`config.mk`:
```
export PLATFORM = ihp-sg13g2
export DESIGN_NAME = mlsu_txn_issuer_flat
export DESIGN_NICKNAME = d
export VERILOG_FILES = /design/src/rtl/mlsu_pkg.sv /design/src/rtl/mlsu_txn_issuer_if.sv /design/src/rtl/mlsu_txn_geom.sv /design/src/rtl/mlsu_txn_issuer.sv /design/src/flat_wrapper.sv
export SDC_FILE = /design/constraint.sdc
export NUM_CORES = 1
export LEC_CHECK = 0
export BUFFER_PORTS_ARGS = -buffer_cell sg13g2_buf_1
export CAP_MARGIN = 5
export CORE_UTILIZATION = 45
export DETAILED_ROUTE_END_ITERATION = 10
export PLACE_DENSITY = 0.71
export SETUP_SLACK_MARGIN = 0.4
export SLEW_MARGIN = 20
export SYNTH_ARGS = -nofsm -noshare
export SYNTH_HDL_FRONTEND = slang
export SYNTH_HIERARCHICAL = 1
export SYNTH_SLANG_ARGS = --single-unit
```
`constraint.sdc`:
```
create_clock -name clk_i -period 4.75 [get_ports clk_i]
set_clock_uncertainty 0.05 [all_clocks]
set_input_delay 0.95 -clock clk_i [delete_from_list [all_inputs] [get_ports clk_i]]
set_output_delay 0.95 -clock clk_i [all_outputs]
set_load 0.02 [all_outputs]
```
`src/rtl/mlsu_pkg.sv`:
```
// rtl/mlsu_pkg.sv - shared MLSU meta types and txn page/length geometry
package mlsu_pkg;

    localparam int PageNibs  = 8192;
    localparam int PageOffW  = 13;
    localparam int IdW       = 8;
    localparam int CntW      = 16;
    localparam int NibAddrW  = 65;
    localparam int ByteAddrW = 64;

    localparam logic [PageOffW:0] PageNibsV = (PageOffW+1)'(PageNibs);
    localparam logic [PageOffW:0] OneV      = (PageOffW+1)'(1);

    typedef enum logic [1:0] {
        MODE_ROW,
        MODE_COL,
        MODE_IDX
    } mlsu_mode_e;

    typedef enum logic [1:0] {
        S_IDLE,
        S_ISSUE,
        S_DRAIN
    } issuer_state_e;

    typedef struct packed {
        logic [IdW-1:0]  reqId;
        mlsu_mode_e      mode;
        logic            isLoad;
        logic [CntW-1:0] rmnSeg;
    } meta_glb_t;

    typedef struct packed {
        logic [NibAddrW-1:0] segBaseAddr;
        logic [CntW-1:0]     txnNum;
        logic [CntW-1:0]     txnCnt;
        logic [PageOffW:0]   ltN;
    } meta_seglv_t;

    typedef struct packed {
        logic [ByteAddrW-1:0] addr;
        logic [7:0]           len;
        logic [2:0]           size;
        logic                 write;
        logic [IdW-1:0]       id;
    } txn_req_t;

    // 14-bit intermediates keep a full 8192-nibble page count representable.
    function automatic txn_req_t txnGeom(input meta_glb_t   glb,
                                         input meta_seglv_t seg,
                                         input logic [2:0]  size_log2);
        txn_req_t                      req;
        logic [PageOffW:0]             page_off;
        logic [PageOffW:0]             nibs;
        logic [PageOffW:0]             bytes;
        logic [PageOffW:0]             beat_off;
        logic [PageOffW:0]             len_w;
        logic                          first;
        logic                          last;
        logic [NibAddrW-PageOffW-1:0]  page;
        logic [NibAddrW-1:0]           nib_addr;

        page_off = {1'b0, seg.segBaseAddr[PageOffW-1:0]};
        first    = (seg.txnCnt == '0);
        last     = (seg.txnCnt == seg.txnNum);
        page     = seg.segBaseAddr[NibAddrW-1:PageOffW]
                 + {{(NibAddrW-PageOffW-CntW){1'b0}}, seg.txnCnt};
        nib_addr = first ? seg.segBaseAddr : {page, {PageOffW{1'b0}}};

        if (first && last) begin
            nibs = seg.ltN - page_off;
        end else if (first) begin
            nibs = PageNibsV - page_off;
        end else if (last) begin
            nibs = seg.ltN;
        end else begin
            nibs = PageNibsV;
        end

        req.addr  = nib_addr[NibAddrW-1:1];
        bytes     = ({{PageOffW{1'b0}}, nib_addr[0]} + nibs + OneV) >> 1;
        beat_off  = req.addr[PageOffW:0] & ((OneV << size_log2) - OneV);
        len_w     = (beat_off + bytes - OneV) >> size_log2;
        req.len   = 8'(len_w);
        req.size  = size_log2;
        req.write = !glb.isLoad;
        req.id    = glb.reqId;
        return req;
    endfunction

endpackage

```
`src/rtl/mlsu_txn_issuer_if.sv`:
```
// rtl/mlsu_txn_issuer_if.sv - bus address request channel (AR/AW) between issuer and channel mux
interface mlsu_txn_issuer_if
    import mlsu_pkg::*;
#(
    parameter int AddrWidth = 64
);
    logic                 ax_valid;
    logic                 ax_ready;
    logic [AddrWidth-1:0] ax_addr;
    logic [7:0]           ax_len;
    logic [2:0]           ax_size;
    logic                 ax_write;
    logic [IdW-1:0]       ax_id;

    modport master (
        output ax_valid, ax_addr, ax_len, ax_size, ax_write, ax_id,
        input  ax_ready
    );

    modport slave (
        input  ax_valid, ax_addr, ax_len, ax_size, ax_write, ax_id,
        output ax_ready
    );
endinterface

```
`src/rtl/mlsu_txn_geom.sv`:
```
// rtl/mlsu_txn_geom.sv - combinational page-bounded address/length for one meta beat
module mlsu_txn_geom
    import mlsu_pkg::*;
#(
    parameter int DLEN = 128
) (
    input  meta_glb_t   glb_i,
    input  meta_seglv_t seg_i,
    output txn_req_t    req_o,
    output logic        last_o
);
    localparam logic [2:0] SizeLog2 = 3'($clog2(DLEN/8));

    assign req_o  = txnGeom(glb_i, seg_i, SizeLog2);
    assign last_o = (seg_i.txnCnt == seg_i.txnNum);
endmodule

```
`src/rtl/mlsu_txn_issuer.sv`:
```
// rtl/mlsu_txn_issuer.sv - turns fragmenter meta beats into bus address requests and tracks retirement
module mlsu_txn_issuer
    import mlsu_pkg::*;
#(
    parameter  int DLEN           = 128,
    parameter  int AddrWidth      = 64,
    parameter  int MaxOutstanding = 8,
    localparam int OutW           = $clog2(MaxOutstanding+1)
) (
    input  logic                 clk_i,
    input  logic                 rst_ni,
    input  logic                 meta_valid_i,
    output logic                 meta_ready_o,
    input  meta_glb_t            meta_glb_i,
    input  meta_seglv_t          meta_seglv_i,
    mlsu_txn_issuer_if.master    ax,
    input  logic                 resp_valid_i,
    output logic                 req_done_o,
    output logic [IdW-1:0]       req_done_id_o,
    output logic [OutW-1:0]      outstanding_o
);
    issuer_state_e   state_q;
    txn_req_t        slice_q;
    logic            valid_q;
    logic [OutW-1:0] out_q;
    logic [OutW-1:0] out_d;
    logic [IdW-1:0]  id_q;
    logic            done_q;

    txn_req_t        geom_req;
    logic            geom_last;
    logic            ax_fire;
    logic            meta_fire;
    logic            final_beat;
    logic            retire;
    logic            credit;
    logic            drain_ok;
    logic [OutW:0]   occ;

    mlsu_txn_geom #(
        .DLEN(DLEN)
    ) u_geom (
        .glb_i (meta_glb_i),
        .seg_i (meta_seglv_i),
        .req_o (geom_req),
        .last_o(geom_last)
    );

    // A response with nothing outstanding is dropped so the counter cannot wrap.
    assign retire     = resp_valid_i && (out_q != '0);
    assign ax_fire    = valid_q && ax.ax_ready;
    assign occ        = {1'b0, out_q} + {{OutW{1'b0}}, valid_q} - {{OutW{1'b0}}, retire};
    assign credit     = occ < (OutW+1)'(MaxOutstanding);
    assign meta_ready_o = rst_ni && (state_q != S_DRAIN) && (!valid_q || ax.ax_ready) && credit;
    assign meta_fire  = meta_valid_i && meta_ready_o;
    assign final_beat = (meta_glb_i.rmnSeg == '0) && geom_last;

    always_comb begin
        out_d = out_q;
        if (ax_fire && !retire) begin
            out_d = out_q + OutW'(1);
        end else if (!ax_fire && retire) begin
            out_d = out_q - OutW'(1);
        end
    end

    assign drain_ok = !valid_q && (out_d == '0);

    always_ff @(posedge clk_i or negedge rst_ni) begin
        if (!rst_ni) begin
            state_q <= S_IDLE;
            slice_q <= '0;
            valid_q <= 1'b0;
            out_q   <= '0;
            id_q    <= '0;
            done_q  <= 1'b0;
        end else begin
            out_q  <= out_d;
            done_q <= 1'b0;

            if (meta_fire) begin
                valid_q <= 1'b1;
                slice_q <= geom_req;
            end else if (ax_fire) begin
                valid_q <= 1'b0;
            end

            case (state_q)
                S_IDLE: begin
                    if (meta_fire) begin
                        id_q    <= meta_glb_i.reqId;
                        state_q <= final_beat ? S_DRAIN : S_ISSUE;
                    end
                end
                S_ISSUE: begin
                    if (meta_fire && final_beat) begin
                        state_q <= S_DRAIN;
                    end
                end
                S_DRAIN: begin
                    if (drain_ok) begin
                        done_q  <= 1'b1;
                        state_q <= S_IDLE;
                    end
                end
                default: state_q <= S_IDLE;
            endcase
        end
    end

    assign ax.ax_valid    = valid_q;
    assign ax.ax_addr     = slice_q.addr[AddrWidth-1:0];
    assign ax.ax_len      = slice_q.len;
    assign ax.ax_size     = slice_q.size;
    assign ax.ax_write    = slice_q.write;
    assign ax.ax_id       = slice_q.id;
    assign req_done_o     = done_q;
    assign req_done_id_o  = id_q;
    assign outstanding_o  = out_q;

    resp_underflow_a: assert property (@(posedge clk_i) disable iff (!rst_ni)
        !(resp_valid_i && (out_q == '0)));

endmodule

```
`src/flat_wrapper.sv`:
```
// flat-port wrapper written by rule: the top's interface ports become plain ports
module mlsu_txn_issuer_flat import mlsu_pkg::*;
#(
    parameter  int DLEN           = 128,
    parameter  int AddrWidth      = 64,
    parameter  int MaxOutstanding = 8,
    localparam int OutW           = $clog2(MaxOutstanding+1)
)
  (clk_i, rst_ni, meta_valid_i, meta_ready_o, meta_glb_i, meta_seglv_i, resp_valid_i, req_done_o, req_done_id_o, outstanding_o, ax_ax_valid, ax_ax_addr, ax_ax_len, ax_ax_size, ax_ax_write, ax_ax_id, ax_ax_ready);
  mlsu_txn_issuer_if #(.AddrWidth(AddrWidth)) ax_i ();
  input  logic clk_i;
  input  logic rst_ni;
  input  logic meta_valid_i;
  output logic meta_ready_o;
  input  meta_glb_t meta_glb_i;
  input  meta_seglv_t meta_seglv_i;
  input  logic resp_valid_i;
  output logic req_done_o;
  output logic [IdW-1:0] req_done_id_o;
  output logic [OutW-1:0] outstanding_o;
  output wire logic [$bits(ax_i.ax_valid)-1:0] ax_ax_valid;
  output wire logic [$bits(ax_i.ax_addr)-1:0] ax_ax_addr;
  output wire logic [$bits(ax_i.ax_len)-1:0] ax_ax_len;
  output wire logic [$bits(ax_i.ax_size)-1:0] ax_ax_size;
  output wire logic [$bits(ax_i.ax_write)-1:0] ax_ax_write;
  output wire logic [$bits(ax_i.ax_id)-1:0] ax_ax_id;
  input wire logic [$bits(ax_i.ax_ready)-1:0] ax_ax_ready;
  assign ax_ax_valid = ax_i.ax_valid;
  assign ax_ax_addr = ax_i.ax_addr;
  assign ax_ax_len = ax_i.ax_len;
  assign ax_ax_size = ax_i.ax_size;
  assign ax_ax_write = ax_i.ax_write;
  assign ax_ax_id = ax_i.ax_id;
  assign ax_i.ax_ready = ax_ax_ready;
  mlsu_txn_issuer #(.DLEN(DLEN), .AddrWidth(AddrWidth), .MaxOutstanding(MaxOutstanding)) u_core (.clk_i(clk_i), .rst_ni(rst_ni), .meta_valid_i(meta_valid_i), .meta_ready_o(meta_ready_o), .meta_glb_i(meta_glb_i), .meta_seglv_i(meta_seglv_i), .ax(ax_i), .resp_valid_i(resp_valid_i), .req_done_o(req_done_o), .req_done_id_o(req_done_id_o), .outstanding_o(outstanding_o));
endmodule
```
# After elaboration in Yosys (flattened, before gate mapping)
# Index checks and enable logic that the tools add are counted.
[word_totals]
regBits = 98
input_bits = 143
elab_cells = 69
[op_classes]
addsub = 11
order_cmp = 1
n_eq_ne = 7
muxes = 15
n_reduce_logical = 25
[op_table]
columns = ["cell", "n"]
rows = [
  ["65-bit two-way mux", 1],
  ["52-bit by 16-bit adder with 52-bit output", 1],
  ["13-bit two-way mux", 3],
  ["16-bit zero test", 2],
  ["16-bit == test", 1],
  ["1-bit by 13-bit adder with 13-bit output", 1],
  ["13-bit by 1-bit adder with 13-bit output, second input constant", 1],
  ["1-bit by 13-bit subtractor with 13-bit output, first input constant", 1],
  ["13-bit subtractor", 1],
  ["4-bit by 12-bit adder with 12-bit output", 1],
  ["1-bit logical AND", 12],
  ["12-bit by 1-bit subtractor with 12-bit output, second input constant", 1],
  ["2-bit two-way mux", 4],
  ["4-bit two-way mux", 2],
  ["2-bit by 1-bit inequality test with 1-bit output, second input constant", 3],
  ["2-bit one-hot mux with 3 select lines", 1],
  ["4-bit by 1-bit adder with 5-bit output", 1],
  ["5-bit by 4-bit less-than comparator with 1-bit output, second input constant", 1],
  ["5-bit by 1-bit subtractor with 5-bit output", 1],
  ["4-bit by 1-bit adder with 4-bit output, second input constant", 1],
  ["1-bit zero test", 4],
  ["4-bit zero test", 1],
  ["1-bit two-way mux", 4],
  ["4-bit nonzero test", 1],
  ["9 further kinds", 9],
]

# Longest topological paths before layout
# Gate-level depths: netlist (run 1).
[depth]
depth_word = 9
mapped_depth = 20

# Hierarchy
# The synthesis (run 1) kept the hierarchy.
[by_module_without_submodules]
columns = ["module", "instances", "cells_each", "area_per_inst_um2"]
rows = [
  ["mlsu_txn_issuer", 1, 262, 7308.4],
  ["mlsu_txn_geom", 1, 524, 5484.5],
]

# Least setup slack after synthesis (run 1)
# No wires, ideal clock.
[synth_path]
path_type = "input-to-reg"
start = "in meta_seglv_i[46] (netlist bit)"
end = "reg u_core.slice_q, in the netlist u_core/ax.ax_len[7]"
arrival_ns = 3.242
required_ns = 4.578
slack_ns = 1.336
path_stages = 19
path_buffers = 2
path_cell_list = "buf_4 > nor2b_1 > buf_2 > a21oi_2 > a221oi_1 > mux2_1 > a22oi_1 > nand2b_1 > nand3_1 > xor2_1 > o21ai_1 > a221oi_1 > a221oi_1 > or4_1 > o21ai_1 > nor3_1 > mux2_1 > xnor2_1 > mux2_1"
[synth_rtl]
columns = ["element", "line_no", "rtl"]
rows = [
  ["start: declaration", "flat_wrapper.sv:16", "input meta_seglv_t meta_seglv_i;"],
  ["end signal: assignment", "mlsu_txn_issuer.sv:83", "slice_q <= geom_req;"],
  ["end: declaration", "mlsu_txn_issuer.sv:23", "txn_req_t slice_q;"],
]

==> metrics, run 1 <==
total track usage 0.0869; kind of critical path primary input to flip-flop; Via Count ~6,000; # Post-CTS Setup Buffers 0; Synth cell types 39; total length of routed Metal3 wires 12,700 µm; root buffer cell buf_8; Post-Syn Area between 10,000 and 15,000 µm²; CTS tree done; Yosys reg bits 100; Place WS roughly 0.8 ns; post-synthesis sequential area ratio 0.383; worst r2r src u_core/outstanding_o[1]; initial core utilization 0.458; critical path peak fanout 8; pwr/cell area ~200 nW/µm²; Routed Metal4 length approximately 250 µm; Comb pwr share 0.227; Internal Pwr Total around 2.2 mW; fin cells ~1,000; clock network fraction of total power 0.261; final setup fails 0; outcome finished with violations; unrepaired setup endpoints after global routing no; initial antenna violation count 0; prevailing post-synth register cell dfrbpq_1; hold_buf cts 0; Setup WS post-layout around 1.1 ns; Die Width between 200 and 250 µm; switching power between 700 and 800 µW; Final TNS setup 0 ns; later-pin clock latency in the skew report around 0.29 ns; worst-margin pin slew around 0.63 ns; number of global-route vias before repair between 6,000 and 7,000; mean post-synth cell area 16.3 µm²; Metal4 track demand over resource 0; GR peak layer Metal2; Register-to-Register Path Depth 8; GRT Metal2 Usage 0.212; initial DRC count 285; Resize count post-CTS 0; number of CTS-inserted buffers 17; Switching Fraction 0.243; HP Class flip-flop to flip-flop; synthesized instance count a little under 800; routability cong. about 0.61; hold path startpoint u_core/outstanding_o[1]; Clock Tree Buf Depth 2; CP Launch Point meta_seglv_i[19]; Post-DP Area between 10,000 and 15,000 µm²; Final Instance Area between 15,000 and 20,000 µm²; tap cells 0; ant diodes 0; Nets approximately 1,200; Vias/cell 5.81; failing checks fanout limit; Max Cap Viol 0; Tcrit/Tclk final 0.765; Syn-to-layout area delta 18.0%; pins over their fanout limit 1; relative slew slack 0.749; Critical Path End Type flip-flop; Die H between 200 and 250 µm; PortBufs between 200 and 250; largest net degree at the start of global routing 17; hold path depth 1; Total Die Area between 40,000 and 50,000 µm²; worst hold slack 0.247 ns; CP startpoint kind primary input; Metal2 Wirelength approximately 14,000 µm; Post-Place Cells between 1,000 and 1,500; Total Power slightly below 3 mW; TritonRoute pass-1 iters 4; Core Util, Final 0.540; Core Box Area 27,900 µm²; fin crit period between 3 and 4 ns; first-pass GRT wire length between 40,000 and 50,000 µm; DRC Markers 0; Arr. time, crit path ~3.8 ns; Metal3 Track Usage GR 0.143; Std-Cell Rows 44; Hold Violations, Final 0; share of power burned in registers 0.511; antenna-violating nets left 0; share of cells above drive strength 1 0.0297; Final Max Slew Viols 0; Data required, critical path slightly below 5 ns; CTS Sinks 100; Synth Warn # 5; Worst-path clk slew ~0.030 ns; total global routing overflow 0; Pleak just under 900 nW; DP Wirelength around 23,000 µm; Max IR drop VDD approximately 4300 µV; Peak Freq approximately 280 MHz; H-Tree Level Count 4; drt total wl around 27,000 µm; Filler Cells Inserted ~1,600; IO Pins between 200 and 250; routed length per instance around 26 µm
power groups by stage:
stage               combinational, mW  sequential, mW  clock (mW)
finish                          0.671            1.51       0.772
global route                    0.728            1.53       0.812
CTS                             0.681            1.52       0.786
detailed placement              0.676            1.53           0
global placement                0.674            1.52           0
floorplan                       0.307            1.64           0
layer usage:
layer   part of all wire  vias up
Metal1                 -     3277
Metal4            0.0092        6
Metal3              0.47       65
Metal2              0.52     2725
Metal5           0.00052        -
cells in the final DEF, fill, tap and decap left out, types with 6 or more instances in the layout:
cell type  netlist  routed
nand3_1         27      27
nand4_1         13      13
nor2b_1         25      25
nand2b_1        31      31
or2_1            9       9
nor4_1          11      11
a21oi_1         24      24
nor3_1          17      17
a21o_1           6       6
xnor2_1         66      66
xor2_1          48      48
buf_1           30     283
and4_1           8       8
a22oi_1         11      11
nor2_1          46      46
nand3b_1         8       8
buf_16           0      16
o21ai_1         48      48
mux2_1          95      95
nand2_1         52      52
and2_1          37      37
a221oi_1        13      13
inv_1           14      26
dfrbpq_1       100     100
critical path, stage by stage:
cell	delay, ns
buf_1	0.13
nor4_2	0.18
and4_1	0.28
buf_1	0.18
buf_1	0.20
buf_1	0.20
and2_1	0.16
xnor2_1	0.11
xor2_1	0.15
o21ai_1	0.09
a221oi_1	0.18
a221oi_1	0.08
or4_1	0.26
o21ai_1	0.16
nor3_1	0.10
mux2_1	0.14
xnor2_1	0.09
mux2_1	0.11
cell usage after synthesis, types with 2 or more instances:
cell      count  area, µm²
xor2_1       48        697
mux2_1       95       1720
and3_1        3       38.1
o21ai_1      48        435
nand2_1      52        377
buf_4         9        131
nand3b_1      8        102
buf_1        30        218
nand4_1      13        142
a21oi_2       2       29.0
or3_1         2       25.4
or2_1         9       81.6
nor4_2        4       87.1
and2_1       37        336
a221oi_1     13        189
nor3_1       17        154
xnor2_1      66        958
dfrbpq_1    100       4900
nor2_2        2       21.8
nand2b_1     31        281
inv_1        14       76.2
buf_8         6        142
a21o_1        6       76.2
nor4_1       11        120
nand3_1      27        245
or4_1         2       29.0
a22oi_1      11        119
a21oi_1      24        218
nor2b_1      25        227
buf_2        10       90.7
and4_1        8        116
nor2_1       46        334
logic make-up (layout without fill, tap and decap cells):
group	after synthesis	in the layout	share of synthesized area
other cells	2	3	0.00113
compound gates	104	104	0.0834
xor+xnor	114	114	0.129
mux	95	95	0.135
buf+inv	70	328	0.0522
simple gates	301	301	0.216
flops	100	100	0.383
registers in the layout, summed over array words and instances (netlist names):
| signal | count |
|---|---|
| u_core/ax.ax_id | 8 |
| u_core/outstanding_o | 4 |
| u_core/ax.ax_valid | 1 |
| u_core/req_done_id_o | 8 |
| u_core/ax.ax_len | 8 |
| u_core/ax.ax_write | 1 |
| u_core/state_q | 2 |
| u_core/req_done_o | 1 |
| u_core/ax.ax_addr | 64 |
| u_core/ax.ax_size | 3 |
area by class of cell:
type | count | area [µm²] | share of cell area
Multi-Input combinational cell | 614 | 7210 | 0.478
Clock inverter | 12 | 65.3 | 0.00433
Clock buffer | 17 | 749 | 0.0496
Inverter | 15 | 87.1 | 0.00577
Timing Repair Buffer | 284 | 2060 | 0.137
Tie cell | 3 | 21.8 | 0.00144
Sequential cell | 100 | 4900 | 0.324
path summary, 6_finish.rpt:
path	to	slack, ns
worst min register to register	u_core/outstanding_o[1]	0.25
worst min-delay path	u_core/outstanding_o[1]	0.25
min in group asynchronous	u_core/ax.ax_addr[4]	1.00
max in group asynchronous	u_core/ax.ax_addr[44]	2.72
worst max register to register	u_core/ax.ax_addr[5]	2.56
worst max-delay path	u_core/ax.ax_len[7]	1.12
No activity file was read; power rests on OpenSTA's default activity.
==> run 2: changes to the inputs <==
clock period = 3.4 ns   (was 4.75 ns; I/O delays follow)
==> metrics, run 2 (synthesis gave the netlist of run 1 again) <==
final setup fails 0 (unchanged); Max IR drop VDD 5280 µV (+22%); hold path startpoint u_core/ax.ax_len[6]; initial DRC count 322 (+13%); largest net degree at the start of global routing 17 (unchanged); initial antenna violation count 0 (unchanged); Syn-to-layout area delta 24.3%; Peak Freq between 300 and 400 MHz; Register-to-Register Path Depth 7 (-1); kind of critical path primary input to flip-flop; first-pass GRT wire length 43,700 µm (+3.4%); Total Power 4.16 mW (+41%); failing checks fanout limit; Worst-path clk slew 0.03 ns (about the same); CTS tree done; Hold Violations, Final 0 (unchanged); combined area of the multi-input logic cells 7300 µm² (+1.2%); Core Util, Final 0.569 (+0.0286); pins over their fanout limit 1 (unchanged); total track usage 0.0910 (+0.00402); Filler Cells Inserted 1,563 (-1.1%); Tcrit/Tclk final 0.885; number of flip-flops in the largest register 64 (unchanged); IO Pins 242 (unchanged); pwr/cell area 262 nW/µm² (+34%); CTS Sinks 100 (unchanged); hold_buf cts 0 (unchanged); share of cells above drive strength 1 0.0653 (+0.0356); Vias/cell 5.78 (-0.47%); ant diodes 0 (unchanged); later-pin clock latency in the skew report 0.29 ns (about the same); root buffer cell buf_8; worst r2r dst u_core/ax.ax_id[4]; Reg area 4900 µm² (unchanged); Critical Path End Type flip-flop; Max Cap Viol 0 (unchanged); relative slew slack 0.798 (+0.0488); number of CTS-inserted buffers 17 (unchanged); H-Tree Level Count 4 (unchanged); tap cells 0 (unchanged); DP Wirelength 23,800 µm (+5.1%); Nets 1,251 (+6.2%); hold path depth 1 (unchanged); unrepaired setup endpoints after global routing yes; Core Box Area 27,900 µm² (unchanged); DRC Markers 0 (unchanged); critical path peak fanout 3 (-5); Final Max Slew Viols 0 (unchanged); Worst path slowest cell or4_1; Data required, critical path 3.53 ns (-1.35 ns); HP Class flip-flop to flip-flop; commonest non-fill, non-tap cell in the layout buf_1; Total Die Area 41,500 µm² (unchanged); fin crit period about 3 ns; Die Width 204 µm (unchanged); Std-Cell Rows 44 (unchanged); Reg2Reg Setup Slack 1.46 ns (-1.10 ns); antenna-violating nets left 0 (unchanged); worst-margin pin slew 0.506 ns (-0.122 ns); TritonRoute pass-1 iters 4 (unchanged); Clock Tree Buf Depth 2 (unchanged); cells along the critical path buf_16 > nor4_2 > nand4_1 > buf_2 > or4_1 > nand4_1 > nand3b_1 > a22oi_1 > xnor2_1 > xor2_1 > o21ai_1 > a221oi_1 > nor3_1 > or4_1 > o21ai_1 > buf_2 > o21ai_1 > xor2_1 > mux2_1; routed length per instance 26.0 µm (+0.43%); total global routing overflow 0 (unchanged); crit-path most repeated cell o21ai_1; Die H 204 µm (unchanged); Pleak 841 nW (-4.9%); Largest stage delay, worst path 0.22 ns (-0.06 ns); outcome finished with violations; PortBufs 238 (unchanged); routability cong. 0.602 (-1.4%); drt total wl 29,100 µm (+7.4%); CP startpoint kind primary input; Worst Hold End u_core/ax.ax_len[6]; initial core utilization 0.458 (unchanged); Via Count 6,467 (+6.5%); worst r2r src u_core/outstanding_o[2]; number of global-route vias before repair 6,689 (+5.5%); Arr. time, crit path 3.14 ns (-0.62 ns); highest-count cells in the layout ignoring fill and taps 333 x buf_1, 100 x dfrbpq_1, 95 x mux2_1, 66 x xnor2_1, 49 x nand2_1
[run 2: per-stage QoR]
stage / setup WS, ns / instances / cell area [µm²] / hold slack (ns) / setup TNS (ns)
final: 0.391 / 1118 / 15900 / 0.262 / 0
after global routing: 0.0975 / 1118 / 15900 / 0.273 / 0
after CTS: 0.398 / 1092 / 15500 / 0.266 / 0
after detailed placement: -0.0399 / 1059 / 14600 / 0.258 / -0.0988
after global placement: -0.00432 / 1059 / 14600 / 0.255 / -0.00432
after floorplan: 0.298 / 787 / 12900 / 0.240 / 0
[run 2: report_power, final]
part	internal (mW)	switching [mW]
clock network	0.715	0.360
logic	0.420	0.540
registers	2.01	0.118
total	3.14	1.02
[run 2: how the worst max path moves through the flow]
stage	startpoint	end	slack, ns	cells after the start
6_report	meta_seglv_i[16]	u_core/ax.ax_len[5]	0.39	19
3_3_place_gp	meta_seglv_i[16]	u_core/ax.ax_len[5]	-0.004	19
4_1_cts	meta_seglv_i[15]	u_core/ax.ax_len[5]	0.40	19
5_1_grt	meta_seglv_i[47]	u_core/ax.ax_len[5]	0.1	22
3_5_place_dp	meta_seglv_i[16]	u_core/ax.ax_len[5]	-0.04	19
2_1_floorplan	meta_seglv_i[26]	u_core/ax.ax_len[7]	0.30	19
[run 2: routing by layer]
metal   global-route usage  vias up  wire, µm
Metal1                   -     3419         -
Metal2               0.211     2951     14600
Metal3               0.156       97     13800
Metal4             0.00323        0       722
Metal5                   0        -         0
[run 2: final cells by class]
cell class | count | share of cell area
Multi-Input combinational cell | 614 | 0.459
Clock buffer | 17 | 0.0471
Sequential cell | 100 | 0.308
Inverter | 15 | 0.00548
Tie cell | 3 | 0.00137
Clock inverter | 12 | 0.00411
Timing Repair Buffer | 357 | 0.175
[run 2: what timing repair did]
action | in CTS | in global routing
endpoints found under the setup margin | 7 | 29
resized for setup | 5 | 43
pin swaps | 8 | 50
setup buffers | 4 | 26
[run 2: worst max-delay path, delay by kind of cell]
family | cells | cell delay [ns]
xor gates and xnor gates | 3 | 0.40
AOI/OAI and AO/OA | 5 | 0.67
muxes | 1 | 0.11
and+or+nand+nor | 7 | 0.96
buffers and inverters | 3 | 0.31
==> run 3: changes to the inputs <==
ABC_AREA = 1   (was unset)
GPL_TIMING_DRIVEN = 0   (was unset)
==> metrics, run 3 <==
outcome finished with violations; failing checks fanout limit; largest net degree at the start of global routing 17 (unchanged); Peak Freq 349 MHz (+4.9%); Post-DP Area 14,900 µm² (+1.7%); crit-path most repeated cell nand2_2; Via Count 6,546 (+1.2%); root buffer cell buf_8; critical path peak fanout 5 (+2); Worst-path clk slew 0.03 ns (about the same); total global routing overflow 0 (unchanged); Max Cap Viol 0 (unchanged); Hold Violations, Final 0 (unchanged); PortBufs 238 (unchanged); Die Width 204 µm (+0.38%); share of cells above drive strength 1 0.0886 (+0.0233); kind of critical path primary input to flip-flop; Yosys top cell area share 0.379 (-0.00345); first-pass GRT wire length 43,300 µm (-0.81%); worst r2r src u_core/outstanding_o[1]; antenna-violating nets left 0 (unchanged); Pleak 852 nW (+1.4%); total length of routed Metal3 wires 12,800 µm (-6.8%); top post-synthesis cells by count 152 x nand2_1, 112 x inv_1, 107 x nor2_1; H-Tree Level Count 4 (unchanged); HP Class flip-flop to flip-flop; DRC Markers 0 (unchanged); Yosys reg bits 100 (unchanged); Synth cell types 38 (-2.6%); tap cells 0 (unchanged); most frequent cell after synthesis nand2_1; leading area contributor after synthesis dfrbpq_1; Die H 204 µm (+0.38%); Synth area leaders dfrbpq_1 38%, mux2_1 12%, nand2_1 8.5%; prevailing post-synth register cell dfrbpq_1; hold path startpoint u_core/req_done_id_o[0]; initial DRC count 308 (-4.3%); synthesized instance count 905 (+15%); Total Die Area 41,800 µm² (+0.75%); Arr. time, crit path 3.01 ns (-0.13 ns); clock network fraction of total power 0.235 (-0.023); Switching Fraction 0.261 (+0.0163); pwr/cell area 289 nW/µm² (+10%); Nets 1,363 (+9.0%); cells along the critical path buf_2 > xnor2_1 > nor2_2 > nor2b_2 > a21oi_2 > nand3_1 > nand3_1 > nand2b_2 > nand2b_2 > nand2_2 > o21ai_1 > nand3_1 > nand2_2 > nand2_2 > nand2_2 > nand3_1 > nand2_2 > nand4_1 > nor2_2 > nand2_1 > nor3_2 > a21oi_1 > a21oi_1 > mux2_1; Std-Cell Rows 44 (unchanged); Comb pwr share 0.264 (+0.033); routability cong. 0.582 (-3.3%); Final TNS setup 0 ns (unchanged); routed length per instance 23.4 µm (-10%); initial antenna violation count 0 (unchanged); Final Instance Area 16,000 µm² (+0.84%); relative slew slack 0.893 (+0.0950); share of power burned in registers 0.501 (-0.010); highest-count cells in the layout ignoring fill and taps 288 x buf_1, 142 x nand2_1, 122 x inv_1, 102 x nor2_1, 100 x dfrbpq_1; total track usage 0.0899 (-0.00103); mean post-synth cell area 14.3 µm² (-12%); pins over their fanout limit 1 (unchanged); Metal2 Wirelength 15,400 µm (+5.3%); Routed Metal4 length 513 µm (-29%); Post-Syn Area 12,900 µm² (+0.91%); hold path depth 2 (+1); Internal Pwr Total 3.42 mW (+8.9%); drt total wl 28,700 µm (-1.2%); Core Box Area 28,100 µm² (+0.57%); unrepaired setup endpoints after global routing yes; fin crit period 2.87 ns (-0.142 ns); number of flip-flops in the largest register 64 (unchanged); Syn-to-layout area delta 24.2% (about the same); post-synthesis sequential area ratio 0.379 (-0.00345); worst r2r dst u_core/ax.ax_addr[3]; worst-margin pin slew 0.268 ns (-0.238 ns); crit path to u_core/ax.ax_addr[58]; Setup WS post-layout 0.533 ns (+0.142 ns); Vias/cell 5.32 (-8.0%); Clock Tree Buf Depth 2 (unchanged); TritonRoute pass-1 iters 5 (+1); Max IR drop VDD 3350 µV (-37%); Synth Warn # 5 (unchanged); switching power 1.21 mW (+19%); Data required, critical path 3.54 ns (about the same); CP Launch Point meta_seglv_i[15]; IO Pins 242 (unchanged); CTS Sinks 100 (unchanged); commonest non-fill, non-tap cell in the layout buf_1; Tcrit/Tclk final 0.843 (-0.0417); hold_buf cts 0 (unchanged); Final Max Slew Viols 0 (unchanged); DP Wirelength 23,900 µm (+0.29%); Largest stage delay, worst path 0.20 ns (-0.02 ns); Reg2Reg Setup Slack 1.69 ns (+0.23 ns); CTS tree done; Register-to-Register Path Depth 10 (+3); CP startpoint kind primary input; initial core utilization 0.459 (+0.00153); Place WS -0.175 ns (-0.135 ns); Worst path slowest cell nand4_1; number of CTS-inserted buffers 17 (unchanged); number of global-route vias before repair 6,642 (-0.70%); Critical Path End Type flip-flop; later-pin clock latency in the skew report 0.30 ns (about the same); ant diodes 0 (unchanged); final setup fails 0 (unchanged)
run 3: cell count changes in the layout (fill, tap and decap cells not counted), moves of 17 or more:
cell,previous run,this run
inv_1,26,122
nand2_1,49,142
nor2_1,45,102
buf_1,333,288
and2_1,36,4
xor2_1,48,24
nand3_1,27,49
nand2_2,4,22
o21ai_1,48,31
run 3: kinds of logic after synthesis:
group | synth area share
AOI/OAI and AO/OA | 0.0489
xor gates and xnor gates | 0.0978
buffers and inverters | 0.0831
DFF | 0.379
muxes | 0.118
other | 0.00112
and+or+nand+nor | 0.272
run 3: through the flow:
step | util | hold slack, ns | instances | power [mW]
5_1_grt | 0.570 | 0.252 | 1230 | 4.84
3_5_place_dp | 0.529 | 0.229 | 1175 | 3.56
4_1_cts | 0.559 | 0.238 | 1207 | 4.67
3_3_place_gp | 0.521 | 0.226 | 1144 | 3.54
6_report | 0.570 | 0.235 | 1230 | 4.63
2_1_floorplan | - | 0.236 | 906 | 3.09
run 3: metal layers:
metal	vias up	share of wire	track usage
Metal1	3597	-	-
Metal2	2872	0.54	0.222
Metal3	77	0.45	0.146
Metal4	0	0.018	0
Metal5	-	0	0
run 3: final cells by class:
cell class | instances | area [µm²]
tie cells | 3 | 21.8
plain buffers | 28 | 437
clock buffers | 17 | 749
fillers | 1554 | 12100
inverters | 115 | 639
flip-flops and latches | 100 | 4900
clock inverters | 12 | 65.3
multi-input cells | 660 | 7010
repair buffers | 295 | 2210
run 3: worst max-delay path, delay by kind of cell:
family                 cells  cell delay, ns
AND/OR/NAND/NOR           17            1.56
AO/OA/AOI/OAI              4            0.45
XOR/XNOR                   1            0.12
multiplexers               1            0.12
buffers and inverters      1            0.08
run 3: power by group through the flow:
stage               logic, mW  clock network (mW)  registers [mW]
finish                   1.22                1.09            2.32
global route             1.33                1.16            2.35
CTS                      1.24                1.11            2.32
detailed placement       1.23                   0            2.34
global placement         1.20                   0            2.34
floorplan               0.528                   0            2.56
run 3: worst min path at each step:
stage,endpoint,slack (ns)
6_report,u_core/req_done_id_o[0],0.23
5_1_grt,u_core/req_done_id_o[2],0.25
4_1_cts,u_core/req_done_id_o[0],0.24
3_5_place_dp,u_core/req_done_id_o[0],0.23
3_3_place_gp,u_core/req_done_id_o[0],0.23
2_1_floorplan,u_core/state_q[0],0.24
run 3: what timing repair did:
item	in CTS	in global routing
pin swaps	4	27
endpoints found under the hold margin	0	0
gates cloned	0	0
setup buffers	3	23
gates resized for setup	6	41
endpoints found under the setup margin	18	20
